--- src/rtl/card_row_renderer_pkg.sv ---
// rtl/card_row_renderer_pkg.sv - shared colours, slot entry and pipeline flag types
package card_row_renderer_pkg;

   localparam int          CARD_W_MAX = 8;
   localparam logic [11:0] KEY_DEF    = 12'hF0F;
   localparam logic [11:0] BG_DEF     = 12'h000;
   localparam logic [11:0] HL_DEF     = 12'hFF0;

   typedef struct packed {
      logic                  present;
      logic [CARD_W_MAX-1:0] card;
   } slot_entry_t;

   typedef struct packed {
      logic vld;
      logic show;
      logic hl;
   } pix_flags_t;

endpackage

--- src/rtl/card_hand_buffer.sv ---
// rtl/card_hand_buffer.sv - shadow/active hand registers with frame-start swap and selection latch
module card_hand_buffer
   import card_row_renderer_pkg::*;
#(
   parameter int SLOTS  = 10,
   parameter int CARD_W = 6
) (
   input  logic              clk,
   input  logic              rst,
   input  logic              frame_start,
   input  logic              wr_en,
   input  logic [3:0]        wr_slot,
   input  logic [CARD_W-1:0] wr_card,
   input  logic              wr_present,
   input  logic              clr_hand,
   input  logic [3:0]        sel_slot,
   input  logic [3:0]        rd_slot,
   output slot_entry_t       rd_entry,
   output logic              rd_sel
);

   slot_entry_t shadow_q [SLOTS];
   slot_entry_t active_q [SLOTS];
   logic [3:0]  sel_q;
   logic        sel_vld_q;
   logic        wr_ok;
   logic        sel_ok;

   assign wr_ok  = wr_en && (int'(wr_slot) < SLOTS);
   assign sel_ok = int'(sel_slot) < SLOTS;

   always_ff @(posedge clk or negedge rst) begin
      if (!rst) begin
         for (int i = 0; i < SLOTS; i++) begin
            shadow_q[i] <= '0;
            active_q[i] <= '0;
         end
         sel_q     <= '0;
         sel_vld_q <= 1'b0;
      end else begin
         if (frame_start) begin
            for (int i = 0; i < SLOTS; i++) active_q[i] <= shadow_q[i];
            sel_q     <= sel_slot;
            sel_vld_q <= sel_ok;
         end
         // later assignment wins, so a write in the same cycle as a clear survives
         for (int i = 0; i < SLOTS; i++) begin
            if (clr_hand) shadow_q[i].present <= 1'b0;
            if (wr_ok && wr_slot == 4'(i)) begin
               shadow_q[i].present <= wr_present;
               shadow_q[i].card    <= CARD_W_MAX'(wr_card);
            end
         end
      end
   end

   // On the frame-start cycle the pixel already belongs to the new frame.
   always_comb begin
      rd_entry = '0;
      rd_sel   = 1'b0;
      if (int'(rd_slot) < SLOTS) begin
         rd_entry = frame_start ? shadow_q[rd_slot] : active_q[rd_slot];
         rd_sel   = frame_start ? (sel_ok && sel_slot == rd_slot)
                                : (sel_vld_q && sel_q == rd_slot);
      end
   end

endmodule

--- src/rtl/card_row_renderer.sv ---
// rtl/card_row_renderer.sv - renders one row of card sprites from a block ROM onto the VGA scan
module card_row_renderer
   import card_row_renderer_pkg::*;
#(
   parameter int          SLOTS   = 10,
   parameter int          TILE_W  = 32,
   parameter int          TILE_H  = 46,
   parameter int          ROW_X0  = 0,
   parameter int          ROW_Y0  = 0,
   parameter int          CARD_W  = 6,
   parameter int          ADDR_W  = 15,
   parameter int          ROM_LAT = 1,
   parameter logic [11:0] KEY     = KEY_DEF,
   parameter logic [11:0] BG      = BG_DEF,
   parameter logic [11:0] HL      = HL_DEF,
   parameter int          BLINK   = 16
) (
   input  logic              clk,
   input  logic              rst,
   input  logic [9:0]        h_cnt,
   input  logic [9:0]        v_cnt,
   input  logic              valid,
   input  logic              wr_en,
   input  logic [3:0]        wr_slot,
   input  logic [CARD_W-1:0] wr_card,
   input  logic              wr_present,
   input  logic              clr_hand,
   input  logic [3:0]        sel_slot,
   output logic [ADDR_W-1:0] rom_addr,
   input  logic [11:0]       rom_data,
   output logic [11:0]       pixel,
   output logic              pixel_valid
);

   localparam int PX_W = (TILE_W > 1) ? $clog2(TILE_W) : 1;
   localparam int PY_W = (TILE_H > 1) ? $clog2(TILE_H) : 1;
   localparam int BL_W = $clog2(BLINK) + 1;

   logic              frame_start;
   logic              in_tile;
   logic [PX_W-1:0]   px_cur, col_px_d, col_px_q;
   logic [3:0]        slot_cur, col_slot_d, col_slot_q;
   logic [PY_W-1:0]   py;
   logic              border;
   slot_entry_t       ent;
   logic              ent_sel;
   logic [BL_W-1:0]   blink_cnt_d, blink_cnt_q;
   logic              blink_wrap, phase_d, phase_q, phase_now;
   pix_flags_t        a_d, a_q, tail;
   pix_flags_t        dl_q [ROM_LAT];
   logic [ADDR_W-1:0] rom_addr_d, rom_addr_q;
   logic [11:0]       pixel_d, pixel_q;
   logic              pixel_valid_q;

   assign frame_start = (h_cnt == 10'd0) && (v_cnt == 10'd0);
   assign in_tile     = valid
                        && int'(h_cnt) >= ROW_X0 && int'(h_cnt) < ROW_X0 + SLOTS * TILE_W
                        && int'(v_cnt) >= ROW_Y0 && int'(v_cnt) < ROW_Y0 + TILE_H;
   assign py          = PY_W'(int'(v_cnt) - ROW_Y0);

   // Column counters restart on the row's first column and carry px into slot.
   always_comb begin
      px_cur   = col_px_q;
      slot_cur = col_slot_q;
      if (h_cnt == 10'(ROW_X0)) begin
         px_cur   = '0;
         slot_cur = '0;
      end
      col_px_d   = px_cur + 1'b1;
      col_slot_d = slot_cur;
      if (px_cur == PX_W'(TILE_W - 1)) begin
         col_px_d   = '0;
         col_slot_d = slot_cur + 1'b1;
      end
   end

   assign blink_wrap  = (blink_cnt_q == BL_W'(BLINK - 1));
   assign blink_cnt_d = blink_wrap ? '0 : blink_cnt_q + 1'b1;
   assign phase_d     = blink_wrap ? ~phase_q : phase_q;
   assign phase_now   = frame_start ? phase_d : phase_q;

   card_hand_buffer #(
      .SLOTS  (SLOTS),
      .CARD_W (CARD_W)
   ) u_hand (
      .clk         (clk),
      .rst         (rst),
      .frame_start (frame_start),
      .wr_en       (wr_en),
      .wr_slot     (wr_slot),
      .wr_card     (wr_card),
      .wr_present  (wr_present),
      .clr_hand    (clr_hand),
      .sel_slot    (sel_slot),
      .rd_slot     (slot_cur),
      .rd_entry    (ent),
      .rd_sel      (ent_sel)
   );

   assign border = (px_cur == '0) || (px_cur == PX_W'(TILE_W - 1))
                || (py == '0) || (py == PY_W'(TILE_H - 1));

   always_comb begin
      a_d.vld    = valid;
      a_d.show   = in_tile && ent.present;
      a_d.hl     = in_tile && ent.present && ent_sel && phase_now && border;
      rom_addr_d = rom_addr_q;
      if (in_tile)
         rom_addr_d = ADDR_W'(32'(ent.card) * 32'(TILE_W * TILE_H)
                              + 32'(py) * 32'(TILE_W) + 32'(px_cur));
   end

   assign tail = dl_q[ROM_LAT-1];

   always_comb begin
      pixel_d = rom_data;
      if (!tail.vld)             pixel_d = 12'h000;
      else if (!tail.show)       pixel_d = BG;
      else if (tail.hl)          pixel_d = HL;
      else if (rom_data == KEY)  pixel_d = BG;
   end

   always_ff @(posedge clk or negedge rst) begin
      if (!rst) begin
         col_px_q      <= '0;
         col_slot_q    <= '0;
         blink_cnt_q   <= '0;
         phase_q       <= 1'b0;
         a_q           <= '0;
         for (int k = 0; k < ROM_LAT; k++) dl_q[k] <= '0;
         rom_addr_q    <= '0;
         pixel_q       <= '0;
         pixel_valid_q <= 1'b0;
      end else begin
         col_px_q   <= col_px_d;
         col_slot_q <= col_slot_d;
         if (frame_start) begin
            blink_cnt_q <= blink_cnt_d;
            phase_q     <= phase_d;
         end
         a_q     <= a_d;
         dl_q[0] <= a_q;
         for (int k = 1; k < ROM_LAT; k++) dl_q[k] <= dl_q[k-1];
         rom_addr_q    <= rom_addr_d;
         pixel_q       <= pixel_d;
         pixel_valid_q <= tail.vld;
      end
   end

   assign rom_addr    = rom_addr_q;
   assign pixel       = pixel_q;
   assign pixel_valid = pixel_valid_q;

endmodule

--- config.mk ---
export PLATFORM = ihp-sg13g2
export DESIGN_NAME = card_row_renderer
export DESIGN_NICKNAME = d
export VERILOG_FILES = /design/src/rtl/card_row_renderer_pkg.sv /design/src/rtl/card_hand_buffer.sv /design/src/rtl/card_row_renderer.sv
export SDC_FILE = /design/constraint.sdc
export NUM_CORES = 1
export LEC_CHECK = 0
export ABC_AREA = 1
export BUFFER_PORTS_ARGS = -buffer_cell sg13g2_buf_4
export CAP_MARGIN = 25
export CORE_MARGIN = 20
export CORE_UTILIZATION = 25
export DETAILED_ROUTE_END_ITERATION = 8
export GPL_TIMING_DRIVEN = 1
export PLACE_DENSITY = 0.41
export SYNTH_ARGS = -nofsm -noshare
export SYNTH_HDL_FRONTEND = slang
export SYNTH_SLANG_ARGS = --single-unit
--- constraint.sdc ---
create_clock -name clk -period 2.5 [get_ports clk]
set_input_delay 0.25 -clock clk [delete_from_list [all_inputs] [get_ports clk]]
set_output_delay 0.25 -clock clk [all_outputs]
set_load 0.02 [all_outputs]
==> flow_summary.ini, run 1 <==
[synthesis]
synth-seq-area-share = 0.566
mappedNetlistNets = 1022
netlist.top_cell.by_area = dfrbpq_1
yosys.cell_count.top_type = dfrbpq_1
synth_top_area_share = 0.566
synth_commonest_cells = 194 x dfrbpq_1, 171 x nand2_1, 96 x o21ai_1
post_synth_inst_count = 970
post_synth_main_area_contributors = dfrbpq_1 57%, nand2_1 7.4%, mux2_1 6.8%, o21ai_1 5.2%, nand3_1 3.5%
postSynthRegisterBits = 194
postSynth.topFlopCell = dfrbpq_1
synth_area_um2 = 16800
synth_area_per_cell_um2 = 17.3
ys_warn_count = 1
synth.distinct_cells = 34

[setup_path]
critical-path-max-stage-delay_ps = 220
startpoint_type = flip-flop
required_ps = 2760
critical_path.most_common_cell = nand2_1
rr_worst_depth = 28
critical_path_s_slowest_cell = dfrbpq_2
end_kind = flip-flop
arrival_ps = 2660
worst-path-max-fanout = 5
critical_path_class = reg2reg

[clock_network]
worstSkewPairLatency_ps = 380
tritoncts.num_buffers = 49
cts-root-to-sink-buffers = 3
tritoncts = done
clk_root_buffer_cell = buf_8
cts-htree-levels = 5
clock_sinks = 194
worst_setup_hold_path_clk_slew_ps = 30

[detailed_routing]
wire_per_inst_um = 27.0
detail_route.first_pass.iterations = 4
route.detailed.drc = 0
viasPerCell = 5.63
drtAntennaViolNets = 0
num_vias = 7205
drt-total-wl_mm = 34.6
detailedRoute.firstIterationViolations = 204

[pwr]
irDropWorstVdd_uv = 21200
static-leakage-power_nw = 2900
p_per_area_nw_per_um2 = 540

[finish]
nNetsFinal = 1332
fraction_of_layout_instances_using_a_drive_strength_above_1 = 0.166
final.fill_count = 4338
area_growth_pct = 24.9
diodes = 0

[global_route]
first_pass_grt_wire_length_mm = 53.2
via_count_of_the_first_global_routing_pass = 8002
gr-total-overflow = 0
grt_max_degree = 17
antenna_found_initial = 0
grt_use_total = 0.0512

[job]
max-cap-violations = 0

[sta]
finalMaxSlewViolations = 0
layout_setup_ws_ps = 90.6
number_of_max_fanout_violations_in_the_final_report = 1
max_slew.worst_pin.slew_ps = 357
finalHoldViolCount = 0
total_setup_violations_reported_at_the_end_of_the_flow = 0
period_share = 0.964
timing.max_slew.rel_slack = 0.858
min_period_ps = 2410
timing.fmax_mhz = 415
clock_skew_ps = 11.8
grt_setup_unrepaired = true
finalSetupTns_ps = 0

[placed_design]
post-dp-hpwl_mm = 27.1
port-buffer-count = 79
pre_cts_ws_ps = -366
gp_weighted_congestion = 0.511

[floorplan]
n_tap_cell = 0
design.core.area_um2 = 65500
rows = 67
ioPinCount = 80
dieArea_um2 = 89500
die_width_um = 299
floorplan.die.height_um = 299
starting_density = 0.256

[worst_hold_path]
worstHoldPathType = in2reg
holdPathStages = 3

[outcome]
failing_checks = max-fanout violations
run_status = finished, violations left
metrics by stage:
| stage | hold WS [ps] | cell area (um^2) | util | power (mW) | cells |
|---|---|---|---|---|---|
| 6_report | 37.8 | 21000 | 0.320 | 11.3 | 1280 |
| 5_1_grt | 1.10 | 21000 | 0.320 | 12.0 | 1280 |
| 4_1_cts | 5.25 | 20700 | 0.315 | 11.2 | 1262 |
| 3_5_place_dp | 184 | 19100 | 0.291 | 8.29 | 1207 |
| 3_3_place_gp | 185 | 19100 | 0.291 | 8.27 | 1207 |
| 2_1_floorplan | 184 | 16800 | - | 7.10 | 970 |
cells by family after synthesis:
logic type,share of synthesized area
buffers and inverters,0.0538
multiplexers,0.0681
AO/OA/AOI/OAI,0.0943
AND/OR/NAND/NOR,0.188
XOR/XNOR,0.0294
flip-flops,0.566
power by group:
part           internal [mW]  switching, mW
clock network           1.90          0.963
logic                   1.76           2.00
registers               4.60          0.105
metal layers:
layer / track usage / up-vias / wire, um
Metal1: - / 3985 / -
Metal2: 0.111 / 3202 / 17000
Metal3: 0.0951 / 18 / 17500
Metal4: 0 / 0 / 44
Metal5: 0 / - / 0
worst paths after layout:
kind / start / end / slack (ps)
hold / removal: rom_data[2] / pixel[2] / 40
setup / recovery: col_slot_q[0] / rom_addr[13] / 90
max in group asynchronous: rst / u_hand.shadow_q[46] / 1640
setup reg to reg: col_slot_q[0] / rom_addr[13] / 90
hold reg to reg: a_q[0] / dl_q[0] / 190
min in group asynchronous: rst / u_hand.shadow_q[8] / 100
worst max-delay path, delay by kind of cell, from the launching register on:
kind / cells / cell delay (ps)
buf+inv: 6 / 540
flops: 1 / 220
xor+xnor: 2 / 230
compound gates: 2 / 110
simple gates: 18 / 1210
flip-flops by register name, indices dropped and copies added, names as in the netlist:
signal            cells
u_hand.active_q      70
u_hand.shadow_q      70
rom_addr             15
pixel                12
blink_cnt_q           5
col_px_q              5
col_slot_q            4
u_hand.sel_q          4
a_q                   3
dl_q                  3
phase_q               1
pixel_valid           1
u_hand.sel_vld_q      1
cell usage in the layout (no fill, tap or decap), types with 5 or more instances in the layout:
master    instances
nor2_1           52
buf_2            10
nor2_2            6
inv_1            88
buf_1           191
nand2_1         156
buf_4            82
nand3_1          64
buf_8            43
xor2_1            7
nand4_1          10
nand2_2          32
nor2b_1          13
nor3_1            9
and2_1            5
mux2_1           63
a21oi_2          11
o21ai_1          96
nand2b_1         16
dfrbpq_1        192
xnor2_1          27
buf_16           16
nor4_1            5
a21oi_1          55
final cells by class:
| type | count | area (um^2) | area share |
|---|---|---|---|
| Clock buffer | 49 | 1500 | 0.0717 |
| Sequential cell | 194 | 9510 | 0.453 |
| Clock inverter | 2 | 10.9 | 0.000519 |
| Timing Repair Buffer | 296 | 2950 | 0.141 |
| Inverter | 92 | 519 | 0.0248 |
| Multi-Input combinational cell | 647 | 6470 | 0.309 |
what timing repair did:
| action | 4_1_cts | 5_1_grt |
|---|---|---|
| setup buffers | 1 | 20 |
| endpoints found under the setup margin | 3 | 5 |
| pin swaps | 1 | 27 |
| resized for setup | 1 | 30 |
| hold buffers | 3 | 0 |
| hold endpoints to repair | 3 | 0 |
Power figures use the tool's default switching activity.
==> inputs of run 2 (changes only) <==
--- a/config.mk
+++ b/config.mk
@@ -8,11 +8,14 @@
 export ABC_AREA = 1
 export BUFFER_PORTS_ARGS = -buffer_cell sg13g2_buf_4
 export CAP_MARGIN = 25
+export CELL_PAD_IN_SITES_DETAIL_PLACEMENT = 0
+export CELL_PAD_IN_SITES_GLOBAL_PLACEMENT = 1
 export CORE_MARGIN = 20
 export CORE_UTILIZATION = 25
 export DETAILED_ROUTE_END_ITERATION = 8
 export GPL_TIMING_DRIVEN = 1
-export PLACE_DENSITY = 0.41
+export PLACE_DENSITY = 0.48
+export SLEW_MARGIN = 25
 export SYNTH_ARGS = -nofsm -noshare
 export SYNTH_HDL_FRONTEND = slang
 export SYNTH_SLANG_ARGS = --single-unit
==> flow_summary.ini, run 2 (synthesis results as in run 1) <==
[sta]
clock_skew_ps = 9.72
finalHoldViolCount = 0
grt_setup_unrepaired = true
finalMaxSlewViolations = 0
total_setup_violations_reported_at_the_end_of_the_flow = 0
timing.max_slew.rel_slack = 0.861
finalSetupTns_ps = 0
min_period_ps = 2480
period_share = 0.994
timing.fmax_mhz = 403
max_slew.worst_pin.slew_ps = 349
number_of_max_fanout_violations_in_the_final_report = 1

[finish]
regArea_um2 = 9510
layout.cells.most_common_list = 192 x dfrbpq_1, 182 x buf_1, 155 x nand2_1, 96 x o21ai_1, 86 x inv_1
finalNonFillerCells = 1288
final.fill_count = 4311
nNetsFinal = 1340
final_common_cell = dfrbpq_1
fraction_of_layout_instances_using_a_drive_strength_above_1 = 0.179
area_growth_pct = 25.5
diodes = 0
final_core_area_utilization = 0.322
multi_input_comb_area_um2 = 6490

[worst_hold_path]
min_from = rom_data[0]
worstHoldPathType = in2reg
worst_hold_path.endpoint = pixel[0]
holdPathStages = 3

[setup_path]
worst-path-max-fanout = 5
critical_path_class = reg2reg
crit_buf_inv = 4
critical_path.top_delay_family = simple AND/OR/NAND/NOR gates
required_ps = 2760
r2r_setup_slack_ps = 20
critical-path-max-stage-delay_ps = 240
worst_path_cell_trace = nand2_2, buf_8, buf_2, a21oi_1, o21ai_1, nand2_1, nand3_1, nand2_1, nand2_2, buf_2, nor2_2, nand3_1, nand3_1, nand3_1, nand3_1, nand2_2, nor2b_2, inv_2, nand2_2, xnor2_1, nand2_2, nor2_2, xnor2_1, a21oi_1
startpoint_type = flip-flop
rr_worst_depth = 24
end_kind = flip-flop
critical_path_s_slowest_cell = dfrbpq_2
arrival_ps = 2740
rr_endpoint = rom_addr[13]
r2r-start = col_slot_q[0]

[placed_design]
numPlacedInstances = 1209
post-dp-hpwl_mm = 27.6
gp_weighted_congestion = 0.512
port-buffer-count = 79

[global_route]
first_pass_grt_wire_length_mm = 53.6
gr-total-overflow = 0
antenna_found_initial = 0
grt_max_degree = 17
grt_use_total = 0.0523
via_count_of_the_first_global_routing_pass = 7894

[floorplan]
floorplan.die.height_um = 299
rows = 67
dieArea_um2 = 89500
design.core.area_um2 = 65500
ioPinCount = 80
starting_density = 0.256
n_tap_cell = 0
die_width_um = 299

[detailed_routing]
viasPerCell = 5.73
detail_route.first_pass.iterations = 4
detailedRoute.firstIterationViolations = 238
drtAntennaViolNets = 0
num_vias = 7378
route.detailed.drc = 0
drt-total-wl_mm = 35.4
wire_per_inst_um = 27.5

[clock_network]
worst_setup_hold_path_clk_slew_ps = 30
cts-root-to-sink-buffers = 3
clk_root_buffer_cell = buf_8
clock_sinks = 194
tritoncts = done
tritoncts.num_buffers = 49
cts-htree-levels = 5
worstSkewPairLatency_ps = 380

[job]
max-cap-violations = 0

[pwr]
power_mw = 11.4
static-leakage-power_nw = 2900
irDropWorstVdd_uv = 15100
p_per_area_nw_per_um2 = 542

[outcome]
run_status = finished, violations left
failing_checks = max-fanout violations
run 2: how the worst max path moves through the flow:
| stage | from | end | slack, ps | cells past startpoint |
|---|---|---|---|---|
| 3_5_place_dp | h_cnt[7] | rom_addr[14] | -370 | 30 |
| 2_1_floorplan | h_cnt[2] | rom_addr[14] | 120 | 30 |
| 3_3_place_gp | h_cnt[2] | rom_addr[14] | -330 | 28 |
| 4_1_cts | col_slot_q[0] | rom_addr[14] | 20 | 26 |
| 5_1_grt | col_slot_q[0] | rom_addr[13] | -200 | 24 |
| 6_report | col_slot_q[0] | rom_addr[13] | 20 | 24 |
run 2: final cells by class:
cell class,count,share of cell area
Timing Repair Buffer,304,0.144
Clock buffer,49,0.0714
Inverter,92,0.0250
Sequential cell,194,0.451
Clock inverter,2,0.000517
Multi-Input combinational cell,647,0.308
run 2: worst min-delay path, stage by stage:
cell,delay (ps)
buf_4,60
inv_1,30
nor3_1,30
run 2: repair_timing:
action | 4_1_cts | 5_1_grt
pin swaps | 3 | 33
endpoints found under the setup margin | 3 | 5
hold buffers | 1 | 7
gates resized for setup | 1 | 40
hold endpoints to repair | 1 | 7
setup buffers | 2 | 19
run 2: routing by layer:
layer	vias to the layer above	wire length [um]	global-route usage
Metal5	-	0	0
Metal3	33	17900	0.0974
Metal4	0	89	0
Metal2	3351	17400	0.113
Metal1	3994	-	-
run 2: through the flow:
step	worst slack (ps)	hold WS, ps	cell area (um^2)
2_1_floorplan	121	184	16800
3_3_place_gp	-335	185	19100
3_5_place_dp	-373	184	19100
4_1_cts	17.5	0.867	20700
5_1_grt	-204	0.0924	21100
6_report	16.2	34.1	21100
run 2: power by group:
part           total (mW)  internal, mW  switching [mW]
Clock                2.87          1.90           0.969
Sequential           4.71          4.60           0.113
Combinational        3.84          1.79            2.05
Total                11.4          8.29            3.13
==> inputs of run 3 (changes only) <==
--- a/config.mk
+++ b/config.mk
@@ -10,6 +10,7 @@
 export CAP_MARGIN = 25
 export CELL_PAD_IN_SITES_DETAIL_PLACEMENT = 0
 export CELL_PAD_IN_SITES_GLOBAL_PLACEMENT = 1
+export CORE_ASPECT_RATIO = 1.25
 export CORE_MARGIN = 20
 export CORE_UTILIZATION = 25
 export DETAILED_ROUTE_END_ITERATION = 8
==> flow_summary.ini, run 3 (synthesis results as in run 1) <==
[outcome]
run_status = finished, violations left
failing_checks = max-fanout violations

[pwr]
power.switching_fraction = 0.260
p_comb_frac = 0.299
power_frac_clock = 0.320
irDropWorstVdd_uv = 8740
share_seq_of_total_power = 0.381
static-leakage-power_nw = 2890
p_per_area_nw_per_um2 = 574
p_int_mw = 9.16
total_switching_power_mw = 3.22

[detailed_routing]
route.detailed.drc = 0
detailedRoute.firstIterationViolations = 249
drtAntennaViolNets = 0
num_vias = 7216
wire_per_inst_um = 27.7
drt-total-wl_mm = 35.2
detail_route.first_pass.iterations = 4
viasPerCell = 5.68

[clock_network]
tritoncts.num_buffers = 49
cts-root-to-sink-buffers = 3
worstSkewPairLatency_ps = 300
tritoncts = done
worst_setup_hold_path_clk_slew_ps = 20
clock_sinks = 194
cts-htree-levels = 5
clk_root_buffer_cell = buf_16

[floorplan]
rows = 75
n_tap_cell = 0
design.core.area_um2 = 65600
starting_density = 0.256
ioPinCount = 80
dieArea_um2 = 89600
die_width_um = 272
floorplan.die.height_um = 330

[global_route]
grt_use_total = 0.0529
first_pass_grt_wire_length_mm = 54.1
grt_max_degree = 17
gr-total-overflow = 0
via_count_of_the_first_global_routing_pass = 8018
antenna_found_initial = 0

[setup_path]
required_ps = 2670
r2r_setup_slack_ps = 80
startpoint_type = input pin
r2r-start = col_slot_q[0]
rr_worst_depth = 26
end_kind = flip-flop
worst-path-max-fanout = 5
critical-path-max-stage-delay_ps = 140
critical_path_s_slowest_cell = nand3_1
critical_path_class = in2reg
arrival_ps = 2640
critical_path.most_common_cell = nand2_2
rr_endpoint = rom_addr[14]

[sta]
hold-worst-slack_ps = 55.0
finalHoldViolCount = 0
timing.max_slew.rel_slack = 0.866
layout_setup_ws_ps = 30.4
max_slew.worst_pin.slew_ps = 336
clock_skew_ps = 7.99
timing.fmax_mhz = 405
number_of_max_fanout_violations_in_the_final_report = 1
min_period_ps = 2470
grt_setup_unrepaired = true
finalMaxSlewViolations = 0
total_setup_violations_reported_at_the_end_of_the_flow = 0
period_share = 0.988

[finish]
fraction_of_layout_instances_using_a_drive_strength_above_1 = 0.172
final_common_cell = dfrbpq_1
final.fill_count = 4283
nNetsFinal = 1322
layout.cells.most_common_list = 193 x dfrbpq_1, 180 x buf_1, 157 x nand2_1, 96 x o21ai_1, 86 x inv_1
finalNonFillerCells = 1270
diodes = 0
area_growth_pct = 28.5

[placed_design]
numPlacedInstances = 1197
post-dp-hpwl_mm = 27.6
gp_weighted_congestion = 0.476
pre_cts_ws_ps = -427
port-buffer-count = 79

[worst_hold_path]
worstHoldPathType = in2reg
worst_hold_path.endpoint = a_q[2]
min_from = valid
holdPathStages = 1

[job]
max-cap-violations = 0
[run 3: cell count changes in the layout (fill, tap and decap cells not counted), moves of 2 or more]
cell           previous run  this run
buf_1                   182       180
buf_16                   17        51
buf_2                    28        17
buf_4                    79        84
buf_8                    39         3
dlygate4sd3_1             8         0
nand2_1                 155       157
nand2_2                  33        31
nor2_1                   51        48
nor2_2                    7        10
nor2b_1                  12        14
nor2b_2                   4         2
[run 3: power groups by stage]
stage | registers, mW | logic, mW | clock network, mW
2_1_floorplan | 4.74 | 2.36 | 0
3_3_place_gp | 4.75 | 3.54 | 0
3_5_place_dp | 4.75 | 3.55 | 0
4_1_cts | 4.73 | 3.68 | 4.02
5_1_grt | 4.76 | 4.21 | 4.14
6_report | 4.72 | 3.70 | 3.96
[run 3: how the worst max path moves through the flow]
stage / endpoint / startpoint / cells past startpoint
6_report: rom_addr[14] / h_cnt[6] / 33
5_1_grt: rom_addr[14] / h_cnt[6] / 30
4_1_cts: rom_addr[14] / h_cnt[2] / 32
3_5_place_dp: rom_addr[14] / h_cnt[2] / 32
3_3_place_gp: rom_addr[14] / h_cnt[2] / 30
2_1_floorplan: rom_addr[14] / h_cnt[2] / 30
[run 3: per-stage QoR]
| step | total power [mW] | instance area, um^2 | setup TNS, ps | utilization |
|---|---|---|---|---|
| after floorplan | 7.10 | 16800 | 0 | - |
| after global placement | 8.30 | 19000 | -1600 | 0.290 |
| after global routing | 13.1 | 21600 | -1100 | 0.329 |
| final | 12.4 | 21600 | 0 | 0.329 |
| after CTS | 12.4 | 21400 | 0 | 0.327 |
| after detailed placement | 8.31 | 19000 | -1770 | 0.290 |
[run 3: final cells by class]
cell class / instances / area [um^2] / area share
flip-flops and latches: 194 / 9510 / 0.441
repair buffers: 286 / 2840 / 0.132
clock inverters: 2 / 10.9 / 0.000505
inverters: 92 / 523 / 0.0242
multi-input cells: 647 / 6470 / 0.300
clock buffers: 49 / 2220 / 0.103
[run 3: what timing repair did]
action,4_1_cts,5_1_grt
hold buffers,0,0
pin swaps,13,30
setup buffers,18,6
hold endpoints to repair,0,0
resized for setup,12,24
setup endpoints to repair,4,5
[run 3: metal layers]
layer | wire length [um] | share of wire | global-route usage | up-vias
Metal1 | - | - | - | 3960
Metal3 | 16300 | 0.46 | 0.0890 | 16
Metal5 | 0 | 0 | 0 | -
Metal4 | 142 | 0.0040 | 0.000480 | 0
Metal2 | 18700 | 0.53 | 0.125 | 3240
[run 3: worst max-delay path, delay by kind of cell]
kind,cells,cell delay [ps]
and+or+nand+nor,22,1560
buffers and inverters,8,630
xor gates and xnor gates,1,110
AOI/OAI and AO/OA,2,90
